--- config.mk ---
export PLATFORM = ihp-sg13g2
export DESIGN_NAME = host_reg_slave
export DESIGN_NICKNAME = d
export VERILOG_FILES = /design/src/rtl/host_reg_pkg.sv /design/src/rtl/stats_rd_ctrl.sv /design/src/rtl/host_reg_slave.sv
export SDC_FILE = /design/constraint.sdc
export NUM_CORES = 1
export LEC_CHECK = 0
export BUFFER_PORTS_ARGS = -buffer_cell sg13g2_buf_2
export CAP_MARGIN = 15
export CORE_MARGIN = 24
export CORE_UTILIZATION = 45
export CTS_BUF_LIST = sg13g2_buf_4
export CTS_CLUSTER_DIAMETER = 30
export DETAILED_ROUTE_END_ITERATION = 8
export MAX_ROUTING_LAYER = Metal4
export PLACE_DENSITY = 0.84
export RECOVER_POWER = 25
export SETUP_SLACK_MARGIN = 0.15
export SLEW_MARGIN = 20
export SYNTH_ARGS = -nofsm -noshare
export SYNTH_HDL_FRONTEND = slang
export SYNTH_SLANG_ARGS = --single-unit
--- constraint.sdc ---
create_clock -name clk_reg -period 1.4 [get_ports clk_reg]
set_input_delay 0.28 -clock clk_reg [delete_from_list [all_inputs] [get_ports clk_reg]]
set_output_delay 0.28 -clock clk_reg [all_outputs]
set_load 0.01 [all_outputs]
--- src/rtl/host_reg_pkg.sv ---
// Shared definitions for the host register slave: register indices,
// per-register field widths and reset values, and the stats FSM states.
package host_reg_pkg;

    localparam int NUM_REGS_DEF   = 35;
    localparam int RD_TIMEOUT_DEF = 255;

    // Register indices (ca[7:1])
    localparam int ADDR_TX_HWMARK    = 0;
    localparam int ADDR_TX_LWMARK    = 1;
    localparam int ADDR_R02          = 2;
    localparam int ADDR_R03          = 3;
    localparam int ADDR_IFG_SET      = 4;
    localparam int ADDR_FULL_DUPLEX  = 5;
    localparam int ADDR_MAX_RETRY    = 6;
    localparam int ADDR_R07          = 7;
    localparam int ADDR_TX_PROM_DATA = 8;
    localparam int ADDR_TX_PROM_ADD  = 9;
    localparam int ADDR_TX_PROM_WR   = 10;
    localparam int ADDR_R11          = 11;
    localparam int ADDR_R12          = 12;
    localparam int ADDR_R13          = 13;
    localparam int ADDR_R14          = 14;
    localparam int ADDR_RX_PROM_DATA = 15;
    localparam int ADDR_RX_PROM_ADD  = 16;
    localparam int ADDR_RX_PROM_WR   = 17;
    localparam int ADDR_R18          = 18;
    localparam int ADDR_R19          = 19;
    localparam int ADDR_R20          = 20;
    localparam int ADDR_R21          = 21;
    localparam int ADDR_RX_HWMARK    = 22;
    localparam int ADDR_RX_LWMARK    = 23;
    localparam int ADDR_CRC_CHK_EN   = 24;
    localparam int ADDR_RX_IFG_SET   = 25;
    localparam int ADDR_RX_MAX_LEN   = 26;
    localparam int ADDR_RX_MIN_LEN   = 27;
    localparam int ADDR_CPU_RD_ADDR  = 28;
    localparam int ADDR_CPU_RD_APPLY = 29;
    localparam int ADDR_GRANT_STATUS = 30;
    localparam int ADDR_DOUT_L       = 31;
    localparam int ADDR_DOUT_H       = 32;
    localparam int ADDR_R33          = 33;
    localparam int ADDR_SPEED        = 34;

    // Field width of each register; read-only entries describe what is shown.
    localparam int REG_WIDTH [0:34] = '{
        5, 5, 1, 16, 6,
        1, 4, 1, 8, 3,
        1, 1, 1, 1, 1,
        8, 3, 1, 1, 16,
        16, 1, 5, 5, 1,
        6, 16, 7, 6, 1,
        2, 16, 16, 1, 3
    };

    localparam logic [15:0] REG_RST [0:34] = '{
        16'h001E, 16'h0019, 16'h0000, 16'h0000, 16'h001E,
        16'h0001, 16'h0002, 16'h0000, 16'h0000, 16'h0000,
        16'h0000, 16'h0000, 16'h0000, 16'h0000, 16'h0000,
        16'h0000, 16'h0000, 16'h0000, 16'h0000, 16'h0000,
        16'h0000, 16'h0000, 16'h001A, 16'h0010, 16'h0001,
        16'h001E, 16'h2710, 16'h0040, 16'h0000, 16'h0000,
        16'h0000, 16'h0000, 16'h0000, 16'h0000, 16'h0004
    };

    typedef enum logic [1:0] {
        ST_IDLE = 2'd0,
        ST_REQ  = 2'd1,
        ST_DONE = 2'd2
    } stats_state_e;

    // Low-order ones mask for a field of the given width.
    function automatic logic [15:0] field_mask(input int width);
        if (width >= 16) begin
            return 16'hFFFF;
        end
        return 16'((32'd1 << width) - 32'd1);
    endfunction

endpackage

--- src/rtl/stats_rd_ctrl.sv ---
// CPU statistics read handshake: issues apply, waits for grant or timeout,
// latches the 32-bit result and reports done/timeout status.
module stats_rd_ctrl
    import host_reg_pkg::*;
#(
    parameter int RD_TIMEOUT = RD_TIMEOUT_DEF
) (
    input  logic        clk_reg,
    input  logic        reset,
    input  logic        ctl_wr_i,
    input  logic        ctl_bit0_i,
    input  logic        grant_i,
    input  logic [31:0] dout_i,
    output logic        apply_o,
    output logic        done_o,
    output logic        timeout_o,
    output logic [31:0] data_o
);

    localparam int CW = (RD_TIMEOUT < 2) ? 1 : $clog2(RD_TIMEOUT + 1);

    stats_state_e  state_q;
    logic          apply_q;
    logic          done_q;
    logic          timeout_q;
    logic [CW-1:0] cnt_q;
    logic [31:0]   data_q;

    // Request/grant state machine with registered apply and status outputs.
    always_ff @(posedge clk_reg or negedge reset) begin
        if (!reset) begin
            state_q   <= ST_IDLE;
            apply_q   <= 1'b0;
            done_q    <= 1'b0;
            timeout_q <= 1'b0;
            cnt_q     <= '0;
            data_q    <= '0;
        end else begin
            case (state_q)
                ST_IDLE: begin
                    if (ctl_wr_i && ctl_bit0_i) begin
                        done_q    <= 1'b0;
                        timeout_q <= 1'b0;
                        cnt_q     <= '0;
                        apply_q   <= 1'b1;
                        state_q   <= ST_REQ;
                    end
                end
                ST_REQ: begin
                    cnt_q <= cnt_q + 1'b1;
                    // A grant beats a same-cycle abort so no data is lost.
                    if (grant_i) begin
                        data_q  <= dout_i;
                        done_q  <= 1'b1;
                        apply_q <= 1'b0;
                        state_q <= ST_DONE;
                    end else if (ctl_wr_i && !ctl_bit0_i) begin
                        apply_q <= 1'b0;
                        state_q <= ST_IDLE;
                    end else if (cnt_q == CW'(RD_TIMEOUT - 1)) begin
                        timeout_q <= 1'b1;
                        apply_q   <= 1'b0;
                        state_q   <= ST_IDLE;
                    end
                end
                ST_DONE: begin
                    if (ctl_wr_i) begin
                        if (ctl_bit0_i) begin
                            done_q    <= 1'b0;
                            timeout_q <= 1'b0;
                            cnt_q     <= '0;
                            apply_q   <= 1'b1;
                            state_q   <= ST_REQ;
                        end else begin
                            state_q <= ST_IDLE;
                        end
                    end
                end
                default: begin
                    apply_q <= 1'b0;
                    state_q <= ST_IDLE;
                end
            endcase
        end
    end

    assign apply_o   = apply_q;
    assign done_o    = done_q;
    assign timeout_o = timeout_q;
    assign data_o    = data_q;

endmodule

--- src/rtl/host_reg_slave.sv ---
// Host-bus register slave: MAC configuration register file, read mux with
// hold register, address-PROM write strobes and stats readback.
module host_reg_slave
    import host_reg_pkg::*;
#(
    parameter int NUM_REGS   = NUM_REGS_DEF,
    parameter int RD_TIMEOUT = RD_TIMEOUT_DEF
) (
    input  logic                     clk_reg,
    input  logic                     reset,
    input  logic                     csb,
    input  logic                     wrb,
    input  logic [7:0]               ca,
    input  logic [15:0]              cd_in,
    output logic [15:0]              cd_out,
    output logic [NUM_REGS*16-1:0]   cfg_flat,
    output logic                     tx_prom_wr,
    output logic                     rx_prom_wr,
    output logic [5:0]               cpu_rd_addr,
    output logic                     cpu_rd_apply,
    input  logic                     cpu_rd_grant,
    input  logic [31:0]              cpu_rd_dout
);

    logic [6:0]  idx;
    logic        host_wr;
    logic [15:0] reg_val [NUM_REGS];
    logic [15:0] rd_data;
    logic [15:0] hold_q;
    logic        tx_prom_wr_q;
    logic        rx_prom_wr_q;
    logic        stat_done;
    logic        stat_timeout;
    logic [31:0] stat_data;
    logic        unused_ca0;

    assign idx        = ca[7:1];
    assign host_wr    = !csb && !wrb;
    assign unused_ca0 = ca[0];

    for (genvar gi = 0; gi < NUM_REGS; gi++) begin : g_reg
        localparam logic [15:0] MASK = field_mask(REG_WIDTH[gi]);
        if (gi == ADDR_GRANT_STATUS) begin : g_status
            assign reg_val[gi] = {14'd0, stat_timeout, stat_done};
        end else if (gi == ADDR_DOUT_L) begin : g_dout_l
            assign reg_val[gi] = stat_data[15:0];
        end else if (gi == ADDR_DOUT_H) begin : g_dout_h
            assign reg_val[gi] = stat_data[31:16];
        end else begin : g_rw
            logic [15:0] val_q;
            // Host-writable register, stored already masked to its field width.
            always_ff @(posedge clk_reg or negedge reset) begin
                if (!reset) begin
                    val_q <= REG_RST[gi] & MASK;
                end else if (host_wr && idx == 7'(gi)) begin
                    val_q <= cd_in & MASK;
                end
            end
            assign reg_val[gi] = val_q;
        end
        assign cfg_flat[gi*16 +: 16] = reg_val[gi];
    end

    // Read mux: undecoded indices read as zero.
    always_comb begin
        rd_data = '0;
        for (int i = 0; i < NUM_REGS; i++) begin
            if (idx == 7'(i)) begin
                rd_data = reg_val[i];
            end
        end
    end

    // Capture the addressed value on every selected cycle for idle-bus readback.
    always_ff @(posedge clk_reg or negedge reset) begin
        if (!reset) begin
            hold_q <= '0;
        end else if (!csb) begin
            hold_q <= rd_data;
        end
    end

    assign cd_out = csb ? hold_q : rd_data;

    // PROM strobes fire only on a 0->1 transition of the stored bit0.
    always_ff @(posedge clk_reg or negedge reset) begin
        if (!reset) begin
            tx_prom_wr_q <= 1'b0;
            rx_prom_wr_q <= 1'b0;
        end else begin
            tx_prom_wr_q <= host_wr && (idx == 7'(ADDR_TX_PROM_WR)) && cd_in[0]
                            && !reg_val[ADDR_TX_PROM_WR][0];
            rx_prom_wr_q <= host_wr && (idx == 7'(ADDR_RX_PROM_WR)) && cd_in[0]
                            && !reg_val[ADDR_RX_PROM_WR][0];
        end
    end

    assign tx_prom_wr  = tx_prom_wr_q;
    assign rx_prom_wr  = rx_prom_wr_q;
    assign cpu_rd_addr = reg_val[ADDR_CPU_RD_ADDR][5:0];

    stats_rd_ctrl #(
        .RD_TIMEOUT (RD_TIMEOUT)
    ) u_stats (
        .clk_reg    (clk_reg),
        .reset      (reset),
        .ctl_wr_i   (host_wr && (idx == 7'(ADDR_CPU_RD_APPLY))),
        .ctl_bit0_i (cd_in[0]),
        .grant_i    (cpu_rd_grant),
        .dout_i     (cpu_rd_dout),
        .apply_o    (cpu_rd_apply),
        .done_o     (stat_done),
        .timeout_o  (stat_timeout),
        .data_o     (stat_data)
    );

endmodule
==> results.md, run 1 <==
- Critical-path cell list: buf_16 > or3_1 > nor3_2 > buf_1 > a221oi_1 > nand4_1 > a21oi_2 > a22oi_1 > buf_1 > buf_1 > buf_1 > buf_1 > buf_1 > buf_1 > buf_2 > buf_2 > buf_2 > buf_1 > buf_1
- Area of the mapped netlist: 0.0218 mm²
- Initial antenna violation count: 0
- TAP cells: 0
- Pins over their fanout limit: 0
- Dpl ws: -0.408 ns
- Num ports: 646
- Failing checks: negative setup slack
- Max frequency: 571 MHz
- CTS Buf Count: 62
- Crit path max-delay cell type: a221oi_1
- Initial drt markers: 936
- WL Metal3: 32.5 mm
- Worst IR Drop VDD: 11.4 mV
- Layout net count: 1,983
- Max layer used: Metal4
- Type of the worst min-delay path: in2reg
- CTS tree: done
- Seq/Total Area, Yosys: 48.4%
- Clock latency on the worst-skew pair: 0.41 ns
- Crit-path max cell delay: 0.23 ns
- Hold-fix buffers, CTS: 0
- Final setup viols: 17
- Metal4 wire len: 3.96 mm
- Max-cap violations: 0
- Clk slew on worst S/H paths: 0.04 ns
- Crit end category: register
- Antenna Nets Post-Route: 0
- Leak pwr: 1420 nW
- PD cells: 506 mW/mm²
- Via density per instance: 5.62
- Maximum clock path buffer count: 3
- Placer Congestion: 0.803
- Final Slew Violations: 0
- Post-DP HPWL: 61.0 mm
- Overall routing resource usage: 17.5%
- Routed WL: 73.0 mm
- Crit-path most repeated cell: buf_1
- Vias: 11,000
- Crit start category: input pin
- Min Tclk post-route: 1.75 ns
- Root buf cell: buf_4
- CTS Sinks: 215
- Crit path kind: in2reg
- Die X: 268 µm
- Largest net degree at the start of global routing: 9
- HP Start: cd_in[9]
- Row count: 57
- Crit path DAT: 2.03 ns
- Initial Util: 45.9%
- R2r setup slk: -0.28 ns
- Placed standard-cell area: 0.0256 mm²
- RSZ-0062 raised after global routing: yes
- Critical path peak fanout: 5
- Metal2 WL: 36.6 mm
- #FFs+latches synth: 215
- WP data required: 1.68 ns
- Vias in the first global route: 10,900
- Cells after Synth: 1,370
- Die Footprint: 0.0718 mm²
- Critical R2R Launch: g_reg[25].g_rw.val_q[4]$_DFFE_PN1P_
- Finished Cell Area: 0.0279 mm²
- CTS H-tree lvls: 3
- Fin util: 58.8%
- First-pass GRT wire length: 99.6 mm
- Remaining DRCs: 0
- IO buf count: 270
- Pre-Repair DR Iteration Count: 5
- Gr ovfl total: 0
- Wirelength per Cell: 37.2 µm
- Syn Area/Cell: 15.9 µm²
- Setup TNS: -4.42 ns
- Outcome: finished, violations left
- Slew @ Worst Pin: 0.274 ns
- Setup Skew: 0.0395 ns
- Synth Flop Type: dfrbpq_1
- Share of layout cells above drive strength 1: 28.0%
- Total number of yosys warnings: 1
- P&R area growth vs syn: 28.0%
- Final Hold Fails: 0
- Die height: 268 µm
- Overall Power: 14.1 mW
- Core area: 0.0474 mm²
- Slew headroom: 89.1%
- Synth unique cells: 37
- Final worst slack: -0.353 ns
- Crit path launch: ca[7]
- ANT cells: 0
- Period utilisation layout: 125%
[per-layer routing]
| layer | vias to the layer above | GRT usage [%] |
|---|---|---|
| Metal3 | 598 | 20.1 |
| Metal1 | 5182 | - |
| Metal5 | - | - |
| Metal4 | 0 | 0.250 |
| Metal2 | 5246 | 31.5 |
[report_power, final]
part	total [mW]	internal, mW	switching, mW
clock network	3.77	1.90	1.87
logic	1.48	0.524	0.957
registers	8.84	8.66	0.181
[synth_stat cells, types with 6 or more instances]
cell      instances  share of area [%]
buf_1           411                 14
dfrbpq_1        215                 48
mux2_1          134                 11
nand2_1         107                3.6
o21ai_1         105                4.4
a22oi_1          62                3.1
inv_1            47                1.2
nand3_1          41                1.7
buf_2            30                1.3
nor2_1           23               0.77
a21oi_1          21               0.88
nor2b_1          18               0.75
buf_4            16                1.1
nand2b_1         15               0.63
and2_1           13               0.54
nor3_1           13               0.54
nand4_1          12               0.60
nor4_1           12               0.60
buf_8            10                1.1
nand3b_1          8               0.47
nor2_2            8               0.40
a221oi_1          6               0.40
nor3_2            6               0.45
or2_1             6               0.25
[final timing paths]
kind                                                       end  depth (start not counted)
setup reg to reg                           hold_q[4]$_DFF_PN0_                         16
hold reg to reg                           rx_prom_wr$_DFF_PN0_                          1
hold / removal             g_reg[26].g_rw.val_q[9]$_DFFE_PN1P_                          2
setup / recovery                           hold_q[4]$_DFF_PN0_                         19
max in group asynchronous  g_reg[16].g_rw.val_q[2]$_DFFE_PN0P_                          4
min in group asynchronous       u_stats.data_o[19]$_DFFE_PN0P_                          2
[stage by stage]
| step | cells | hold slack (ns) |
|---|---|---|
| 5_1_grt | 1963 | 0.000630 |
| 3_5_place_dp | 1795 | 0.276 |
| 4_1_cts | 1941 | 0.0443 |
| 6_report | 1963 | 0.0660 |
| 3_3_place_gp | 1795 | 0.272 |
| 2_1_floorplan | 1743 | 0.263 |
[worst max-delay path: cells and delay by family]
kind            cells  cell delay (ns)
simple gates        3             0.42
compound gates      3             0.45
buf+inv            13             0.87
[registers in the layout, summed over array words and instances (netlist names)]
name,flops
g.g_rw.val_q,152
hold_q,16
rx_prom_wr,1
tx_prom_wr,1
u_stats.apply_o,1
u_stats.cnt_q,8
u_stats.data_o,32
u_stats.done_o,1
u_stats.state_q,2
u_stats.timeout_o,1
[layout by cell type (no fill, tap or decap), types with 7 or more instances in the layout]
master | synthesis | final
nor2_2 | 8 | 8
nor2_1 | 23 | 23
nand2_1 | 107 | 102
nor2b_1 | 18 | 14
nand3b_1 | 8 | 8
buf_2 | 30 | 324
buf_8 | 10 | 28
a21oi_2 | 1 | 7
dfrbpq_1 | 215 | 198
tielo | 1 | 374
nand3_1 | 41 | 41
and2_1 | 13 | 11
a22oi_1 | 62 | 62
nand4_1 | 12 | 12
nor4_1 | 12 | 7
dfrbpq_2 | 0 | 17
buf_1 | 411 | 204
buf_4 | 16 | 86
nor3_1 | 13 | 9
inv_4 | 0 | 22
nand2_2 | 5 | 10
nand2b_1 | 15 | 12
a21oi_1 | 21 | 15
inv_2 | 1 | 12
o21ai_1 | 105 | 105
nor3_2 | 6 | 10
mux2_1 | 134 | 134
nor4_2 | 4 | 9
inv_1 | 47 | 54
[timing repair]
| action | 4_1_cts | 5_1_grt |
|---|---|---|
| pin swaps | 44 | 26 |
| endpoints found under the setup margin | 24 | 26 |
| setup buffers | 41 | 22 |
| gates cloned | 0 | 0 |
| gates resized for setup | 69 | 31 |
[final cells by class]
| class | instances | area (µm²) |
|---|---|---|
| sequential | 215 | 10600 |
| inverter | 48 | 272 |
| clock buffer | 65 | 943 |
| fill | 2362 | 19500 |
| clock inverter | 40 | 348 |
| tie | 374 | 2710 |
| timing repair buffer | 583 | 5660 |
| multi-input combinational | 638 | 7360 |
[logic make-up (layout without fill, tap and decap cells)]
logic type      after synthesis  after routing  synth area share [%]
flops                       215            215                  48.4
buf+inv                     516            736                  18.5
other cells                   1            374                0.0334
simple gates                306            306                  12.9
mux                         134            134                  11.2
xor+xnor                      1              1                0.0667
compound gates              197            197                  8.93
No activity file was read; power rests on OpenSTA's default activity.
==> run 2: changes to the inputs <==
--- a/config.mk
+++ b/config.mk
@@ -5,15 +5,16 @@
 export SDC_FILE = /design/constraint.sdc
 export NUM_CORES = 1
 export LEC_CHECK = 0
+export ABC_CLOCK_PERIOD_IN_PS = 2100
 export BUFFER_PORTS_ARGS = -buffer_cell sg13g2_buf_2
 export CAP_MARGIN = 15
 export CORE_MARGIN = 24
-export CORE_UTILIZATION = 45
+export CORE_UTILIZATION = 53
 export CTS_BUF_LIST = sg13g2_buf_4
 export CTS_CLUSTER_DIAMETER = 30
 export DETAILED_ROUTE_END_ITERATION = 8
 export MAX_ROUTING_LAYER = Metal4
-export PLACE_DENSITY = 0.84
+export PLACE_DENSITY = 0.93
 export RECOVER_POWER = 25
 export SETUP_SLACK_MARGIN = 0.15
 export SLEW_MARGIN = 20
==> constraint.sdc (replaced) <==
create_clock -name clk_reg -period 2.1 [get_ports clk_reg]
set_input_delay 0.42 -clock clk_reg [delete_from_list [all_inputs] [get_ports clk_reg]]
set_output_delay 0.42 -clock clk_reg [all_outputs]
set_load 0.01 [all_outputs]
==> run 2 against run 1 <==
Highest routed layer unchanged. Global-route usage up 2.2 points. Register-to-register slack better by 0.35 ns. Clock power down 40%. Die area down 12%. Sequential power down 33%. The run still ends with negative setup slack unresolved. Total power down 35%. Combinational power down 33%. Via count up 2.5%.
==> results.md, run 2 (synthesized netlist as in run 1, its figures left out) <==
- Post-DP HPWL: 59.2 mm (-3.0%)
- Pins over their fanout limit: 0 (unchanged)
- Crit path max-delay cell type: buf_1
- Final Hold Fails: 0 (unchanged)
- Largest net degree at the start of global routing: 9 (unchanged)
- Switching share of power: 21.3% (-0.036 points)
- Initial drt markers: 1,160 (+24%)
- Max reg flops: 152 (unchanged)
- Crit path kind: in2reg
- Hold-fix buffers, CTS: 0 (unchanged)
- Pre-Repair DR Iteration Count: 5 (unchanged)
- Clock latency on the worst-skew pair: 0.42 ns (about the same)
- Crit-path most repeated cell: buf_1
- Failing checks: negative setup slack
- Worst IR Drop VDD: 6.41 mV (-44%)
- Overall routing resource usage: 19.7% (+2.2 points)
- PD cells: 339 mW/mm² (-33%)
- Slew @ Worst Pin: 0.448 ns (+0.174 ns)
- Pint: 7.20 mW (-35%)
- Vias in the first global route: 10,700 (-1.6%)
- Final setup viols: 1 (-16)
- Finished Cell Area: 0.0270 mm² (-3.1%)
- Placer Congestion: 0.898 (+12%)
- CTS Sinks: 215 (unchanged)
- Initial Util: 54.7% (+8.7 points)
- CTS tree: done
- Gr ovfl total: 0 (unchanged)
- Max frequency: 475 MHz
- Min Tclk post-route: 2.10 ns
- Setup Skew: 0.0431 ns (+0.00361 ns)
- Num ports: 646 (unchanged)
- Fin util: 67.8% (+9.0 points)
- Maximum clock path buffer count: 3 (unchanged)
- Critical-path cell list: buf_16 > buf_1 > nor2b_2 > nand2_2 > buf_1 > a21oi_1 > a21oi_2 > and4_1 > a22oi_1 > buf_1 > buf_1 > buf_1 > buf_1 > buf_1 > buf_1 > buf_1 > buf_1 > buf_1 > buf_1 > buf_1 > buf_2 > buf_1 > buf_1
- Most frequent cells in the layout: tielo (374), buf_2 (304), dfrbpq_1 (214), buf_1 (174), mux2_1 (134)
- Die X: 251 µm (-6.4%)
- RSZ-0062 raised after global routing: yes
- First-pass GRT wire length: 97.3 mm (-2.3%)
- Dpl ws: -0.0636 ns (+0.344 ns)
- Setup TNS: -0.00405 ns (+4.41 ns)
- Crit path DAT: 2.38 ns (+0.35 ns)
- Clock share of power: 24.8% (-1.9 points)
- Vias: 11,300 (+2.5%)
- CTS H-tree lvls: 3 (unchanged)
- Layout net count: 1,914 (-3.5%)
- CTS Buf Count: 55 (-11%)
- Net Sw Power: 1.95 mW (-35%)
- Crit start category: input pin
- Placed standard-cell area: 0.0246 mm² (-3.8%)
- Die Footprint: 0.0628 mm² (-12%)
- Type of the worst min-delay path: in2reg
- Fillers: 1,696 (-28%)
- WP data required: 2.38 ns (+0.70 ns)
- Die height: 251 µm (-6.4%)
- Sequential fraction of design power: 64.3% (+1.5 points)
- Period utilisation layout: 100%
- P&R area growth vs syn: 24.0%
- Final Slew Violations: 0 (unchanged)
- Root buf cell: buf_4
- Routed WL: 75.2 mm (+3.0%)
- Leak pwr: 1010 nW (-29%)
- Combinational power share: 10.8% (+0.3 points)
- Core area: 0.0398 mm² (-16%)
- Remaining DRCs: 0 (unchanged)
- Outcome: finished, violations left
- IO buf count: 270 (unchanged)
- Worst hold margin: 0.203 ns (+0.137 ns)
- Crit end category: register
- Max-cap violations: 0 (unchanged)
- Largest Register: g.g_rw.val_q
- Critical path peak fanout: 8 (+3)
- TAP cells: 0 (unchanged)
- Commonest non-fill, non-tap cell in the layout: tielo
- Final worst slack: -0.00405 ns (+0.349 ns)
- Row count: 52 (-8.8%)
- ANT cells: 0 (unchanged)
- Slew headroom: 82.1% (-6.9 points)
- Clk slew on worst S/H paths: 0.05 ns (about the same)
- Via density per instance: 6.01 (+6.9%)
- Wirelength per Cell: 40.0 µm (+7.4%)
- Crit-path max cell delay: 0.15 ns (-0.08 ns)
- Initial antenna violation count: 0 (unchanged)
- Antenna Nets Post-Route: 0 (unchanged)
- Share of layout cells above drive strength 1: 25.7% (-2.4 points)
## run 2: cell types whose count changed in the layout (fill, tap and decap cells not counted), sizes merged
cell  before  now
buf      648  578
inv       88   77
## run 2: cell type report
class,count,area (µm²),share of cell area [%]
clock buffer,57,827,3.07
clock inverter,29,259,0.961
inverter,48,263,0.975
multi-input combinational,638,7350,27.2
sequential,215,10500,39.0
tie,374,2710,10.1
timing repair buffer,521,5040,18.7
## run 2: routing by layer
| metal | vias up | global-route usage (%) | wire length (µm) |
|---|---|---|---|
| Metal3 | 910 | 22.3 | 33200 |
| Metal2 | 5362 | 34.2 | 34400 |
| Metal5 | - | - | 0 |
| Metal4 | 0 | 1.79 | 7590 |
| Metal1 | 5032 | - | - |
## run 2: path summary, 6_finish.rpt
| kind | slack [ns] | start | cells after the start | to |
|---|---|---|---|---|
| setup / recovery | -0.004 | ca[7] | 23 | hold_q[0]$_DFF_PN0_ |
| hold / removal | 0.20 | cd_in[8] | 2 | g_reg[26].g_rw.val_q[8]$_DFFE_PN1P_ |
| setup reg to reg | 0.07 | g_reg[16].g_rw.val_q[0]$_DFFE_PN0P_ | 20 | hold_q[0]$_DFF_PN0_ |
| hold reg to reg | 0.29 | g_reg[22].g_rw.val_q[4]$_DFFE_PN1P_ | 2 | g_reg[22].g_rw.val_q[4]$_DFFE_PN1P_ |
| max in group asynchronous | 0.91 | reset | 4 | g_reg[25].g_rw.val_q[3]$_DFFE_PN1P_ |
| min in group asynchronous | 0.58 | reset | 2 | u_stats.data_o[16]$_DFFE_PN0P_ |
## run 2: per-stage QoR
step / total power [mW] / std cells
2_1_floorplan: 6.49 / 1743
3_3_place_gp: 6.73 / 1713
3_5_place_dp: 6.76 / 1713
4_1_cts: 8.95 / 1850
5_1_grt: 9.38 / 1882
6_report: 9.15 / 1882
## run 2: what timing repair did
item,in CTS,in global routing
setup buffers,51,32
pin swaps,25,49
resized for setup,39,62
endpoints found under the setup margin,16,18
## run 2: critical path: cells and delay by family
family	cells	cell delay [ns]
simple gates	3	0.37
compound gates	3	0.33
buf+inv	17	1.24
## run 2: power by group through the flow
stage	registers, mW	logic [mW]	clock network [mW]
6_report	5.89	0.989	2.27
5_1_grt	5.90	1.06	2.43
4_1_cts	5.88	0.852	2.22
3_5_place_dp	5.95	0.812	0
3_3_place_gp	5.94	0.791	0
2_1_floorplan	5.94	0.550	0
==> run 3: changes to the inputs <==
--- a/config.mk
+++ b/config.mk
@@ -5,16 +5,16 @@
 export SDC_FILE = /design/constraint.sdc
 export NUM_CORES = 1
 export LEC_CHECK = 0
-export ABC_CLOCK_PERIOD_IN_PS = 2100
+export ABC_CLOCK_PERIOD_IN_PS = 2400
 export BUFFER_PORTS_ARGS = -buffer_cell sg13g2_buf_2
 export CAP_MARGIN = 15
 export CORE_MARGIN = 24
-export CORE_UTILIZATION = 53
+export CORE_UTILIZATION = 49
 export CTS_BUF_LIST = sg13g2_buf_4
 export CTS_CLUSTER_DIAMETER = 30
 export DETAILED_ROUTE_END_ITERATION = 8
 export MAX_ROUTING_LAYER = Metal4
-export PLACE_DENSITY = 0.93
+export PLACE_DENSITY = 0.87
 export RECOVER_POWER = 25
 export SETUP_SLACK_MARGIN = 0.15
 export SLEW_MARGIN = 20
==> constraint.sdc (replaced) <==
create_clock -name clk_reg -period 2.4 [get_ports clk_reg]
set_input_delay 0.48 -clock clk_reg [delete_from_list [all_inputs] [get_ports clk_reg]]
set_output_delay 0.48 -clock clk_reg [all_outputs]
set_load 0.01 [all_outputs]
==> run 3 against run 2 <==
The flow now finishes without violations. Register-to-register slack improved by 0.84 ns. Via count decreased by 8.4%. Cell count decreased by 4.7%. Non-clock buffer count decreased by 91. Clock power decreased by 11%. Combinational power decreased by 22%. Largest power group unchanged.
==> results.md, run 3 (synthesized netlist as in run 1, its figures left out) <==
- CTS Buf Count: 52 (-5.5%)
- Max reg flops: 152 (unchanged)
- Vias: 10,400 (-8.4%)
- Crit path buf inv count: 4 (-13)
- Final Hold Fails: 0 (unchanged)
- Root buf cell: buf_4
- Pins over their fanout limit: 0 (unchanged)
- Commonest non-fill, non-tap cell in the layout: tielo
- Period utilisation layout: 92.6%
- Share of layout cells above drive strength 1: 24.1% (-1.6 points)
- Layout net count: 1,820 (-4.9%)
- Type of the worst min-delay path: in2reg
- Critical R2R Launch: u_stats.state_q[0]$_DFFE_PN0P_
- PD cells: 309 mW/mm² (-9.0%)
- R2r setup slk: 0.91 ns (+0.84 ns)
- Metal2 Use GR: 30.9% (-3.3 points)
- ANT cells: 0 (unchanged)
- Crit end category: primary output
- Initial Util: 49.7% (-5.0 points)
- Core area: 0.0438 mm² (+10%)
- Crit start category: input pin
- Crit-path max cell delay: 0.18 ns (+0.03 ns)
- R2r endpoint: u_stats.data_o[4]$_DFFE_PN0P_
- Fillers: 2,236 (+32%)
- Worst IR Drop VDD: 6.56 mV (+2.3%)
- TAP cells: 0 (unchanged)
- Leak pwr: 1280 nW (+27%)
- Top cell family by delay on the critical path: buffers and inverters
- CTS tree: done
- Largest Register: g.g_rw.val_q
- Vias in the first global route: 10,200 (-4.0%)
- Metal3 usage: 20.6% (-1.7 points)
- Register area: 0.0105 mm² (about the same)
- Setup TNS: 0 ns (+0.00405 ns)
- FF-to-FF path depth: 5 (-75%)
- Clock latency on the worst-skew pair: 0.41 ns (about the same)
- Outcome: completed
- Finished Cell Area: 0.0257 mm² (-4.8%)
- Setup Skew: 0.0496 ns (+0.00647 ns)
- GR Util Metal4: 0.956% (-0.83 points)
- Multi-input gate area: 0.00726 mm² (-1.3%)
- Max frequency: 450 MHz
- Initial antenna violation count: 0 (unchanged)
- Critical path peak fanout: 6 (-2)
- GR peak layer: Metal2
- RSZ-0062 raised after global routing: no
- Maximum clock path buffer count: 3 (unchanged)
- Routed WL: 69.6 mm (-7.4%)
- Pre-Repair DR Iteration Count: 5 (unchanged)
- Total stage count of the critical path: 10 (-57%)
- CTS Sinks: 215 (unchanged)
- Final worst slack: 0.178 ns (+0.182 ns)
- Worst hold margin: 0.257 ns (+0.0548 ns)
- Dpl ws: 0.0554 ns (+0.119 ns)
- WP data required: 1.92 ns (-0.46 ns)
- Slew @ Worst Pin: 0.467 ns (+0.0191 ns)
- Critical-path cell list: buf_2 > buf_1 > nor2b_2 > nand2_2 > buf_1 > a21oi_1 > a21oi_1 > and4_1 > a22oi_1 > buf_2
- Gr ovfl total: 0 (unchanged)
- Remaining DRCs: 0 (unchanged)
- Placed standard-cell area: 0.0243 mm² (-1.2%)
- Post-DP HPWL: 58.5 mm (-1.3%)
- Final setup viols: 0 (-1)
- Overall Power: 7.93 mW (-13%)
- Clk slew on worst S/H paths: 0.05 ns (about the same)
- P&R area growth vs syn: 18.1%
- Row count: 55 (+5.8%)
- Crit path kind: in2out
- Overall routing resource usage: 17.7% (-1.9 points)
- Antenna Nets Post-Route: 0 (unchanged)
- Die height: 259 µm (+3.2%)
- Num ports: 646 (unchanged)
- Largest net degree at the start of global routing: 9 (unchanged)
- Initial drt markers: 933 (-20%)
- Most frequent cells in the layout: tielo (374), buf_2 (293), dfrbpq_1 (215), mux2_1 (134), buf_1 (122)
- Min Tclk post-route: 2.22 ns
- Crit path DAT: 1.74 ns (-0.64 ns)
- Slew headroom: 81.4% (-0.76 points)
- Die Footprint: 0.0669 mm² (+6.6%)
- Crit path launch: ca[5]
- Final Slew Violations: 0 (unchanged)
- Via density per instance: 5.77 (-3.9%)
- Placer Congestion: 0.816 (-9.2%)
- Die X: 259 µm (+3.2%)
- Crit path max-delay cell type: nor2b_2
- Wirelength per Cell: 38.8 µm (-2.8%)
- Setup crit end: cd_out[0]
- Max-cap violations: 0 (unchanged)
- IO buf count: 270 (unchanged)
- First-pass GRT wire length: 93.1 mm (-4.3%)
- CTS H-tree lvls: 3 (unchanged)
[run 3: cell types whose count changed in the layout (fill, tap and decap cells not counted), sizes merged]
| cell | previous run | this run |
|---|---|---|
| inv | 77 | 80 |
| buf | 578 | 487 |
[run 3: power by group]
| part | internal (mW) | total [mW] | switching, mW |
|---|---|---|---|
| clock network | 0.973 | 2.01 | 1.03 |
| registers | 5.04 | 5.15 | 0.105 |
| logic | 0.245 | 0.773 | 0.527 |
[run 3: final cells by class]
class | instances | area share, %
Clock buffer | 57 | 3.22
Clock inverter | 32 | 1.15
Inverter | 48 | 1.02
Multi-Input combinational cell | 638 | 28.2
Sequential cell | 215 | 41.0
Timing Repair Buffer | 430 | 14.8
Tie cell | 374 | 10.6
[run 3: worst min-delay path by stage]
stage / cells after the start / endpoint / from
3_5_place_dp: 2 / g_reg[26].g_rw.val_q[10]$_DFFE_PN1P_ / g_reg[26].g_rw.val_q[10]$_DFFE_PN1P_
3_3_place_gp: 2 / g_reg[1].g_rw.val_q[4]$_DFFE_PN1P_ / g_reg[1].g_rw.val_q[4]$_DFFE_PN1P_
2_1_floorplan: 2 / g_reg[1].g_rw.val_q[0]$_DFFE_PN1P_ / g_reg[1].g_rw.val_q[0]$_DFFE_PN1P_
5_1_grt: 2 / g_reg[26].g_rw.val_q[8]$_DFFE_PN1P_ / cd_in[8]
6_report: 2 / g_reg[26].g_rw.val_q[8]$_DFFE_PN1P_ / cd_in[8]
4_1_cts: 2 / g_reg[26].g_rw.val_q[8]$_DFFE_PN1P_ / cd_in[8]
[run 3: what timing repair did]
action                                 in CTS  in global routing
pin swaps                                   1                 13
endpoints found under the hold margin       0                  0
hold buffers                                0                  0
setup endpoints to repair                  10                 16
resized for setup                           1                 36
setup buffers                               2                 12
[run 3: worst reg2reg max path, stage delays in order (launching register included)]
cell and delay, ns:
dfrbpq_1 0.21, inv_1 0.07, nor2_2 0.17, nand2_1 0.44, buf_1 0.27, mux2_1 0.18
[run 3: metrics by stage]
step	instances	utilization [%]
6_report	1794	58.7
5_1_grt	1794	58.7
4_1_cts	1782	58.0
3_5_place_dp	1691	55.4
3_3_place_gp	1691	55.4
2_1_floorplan	1743	-
[run 3: metal layers]
metal   wire (µm)  vias to the layer above
Metal1          -                     4842
Metal2      33500                     4944
Metal3      31500                      574
Metal4       4620                        0
Metal5          0                        -
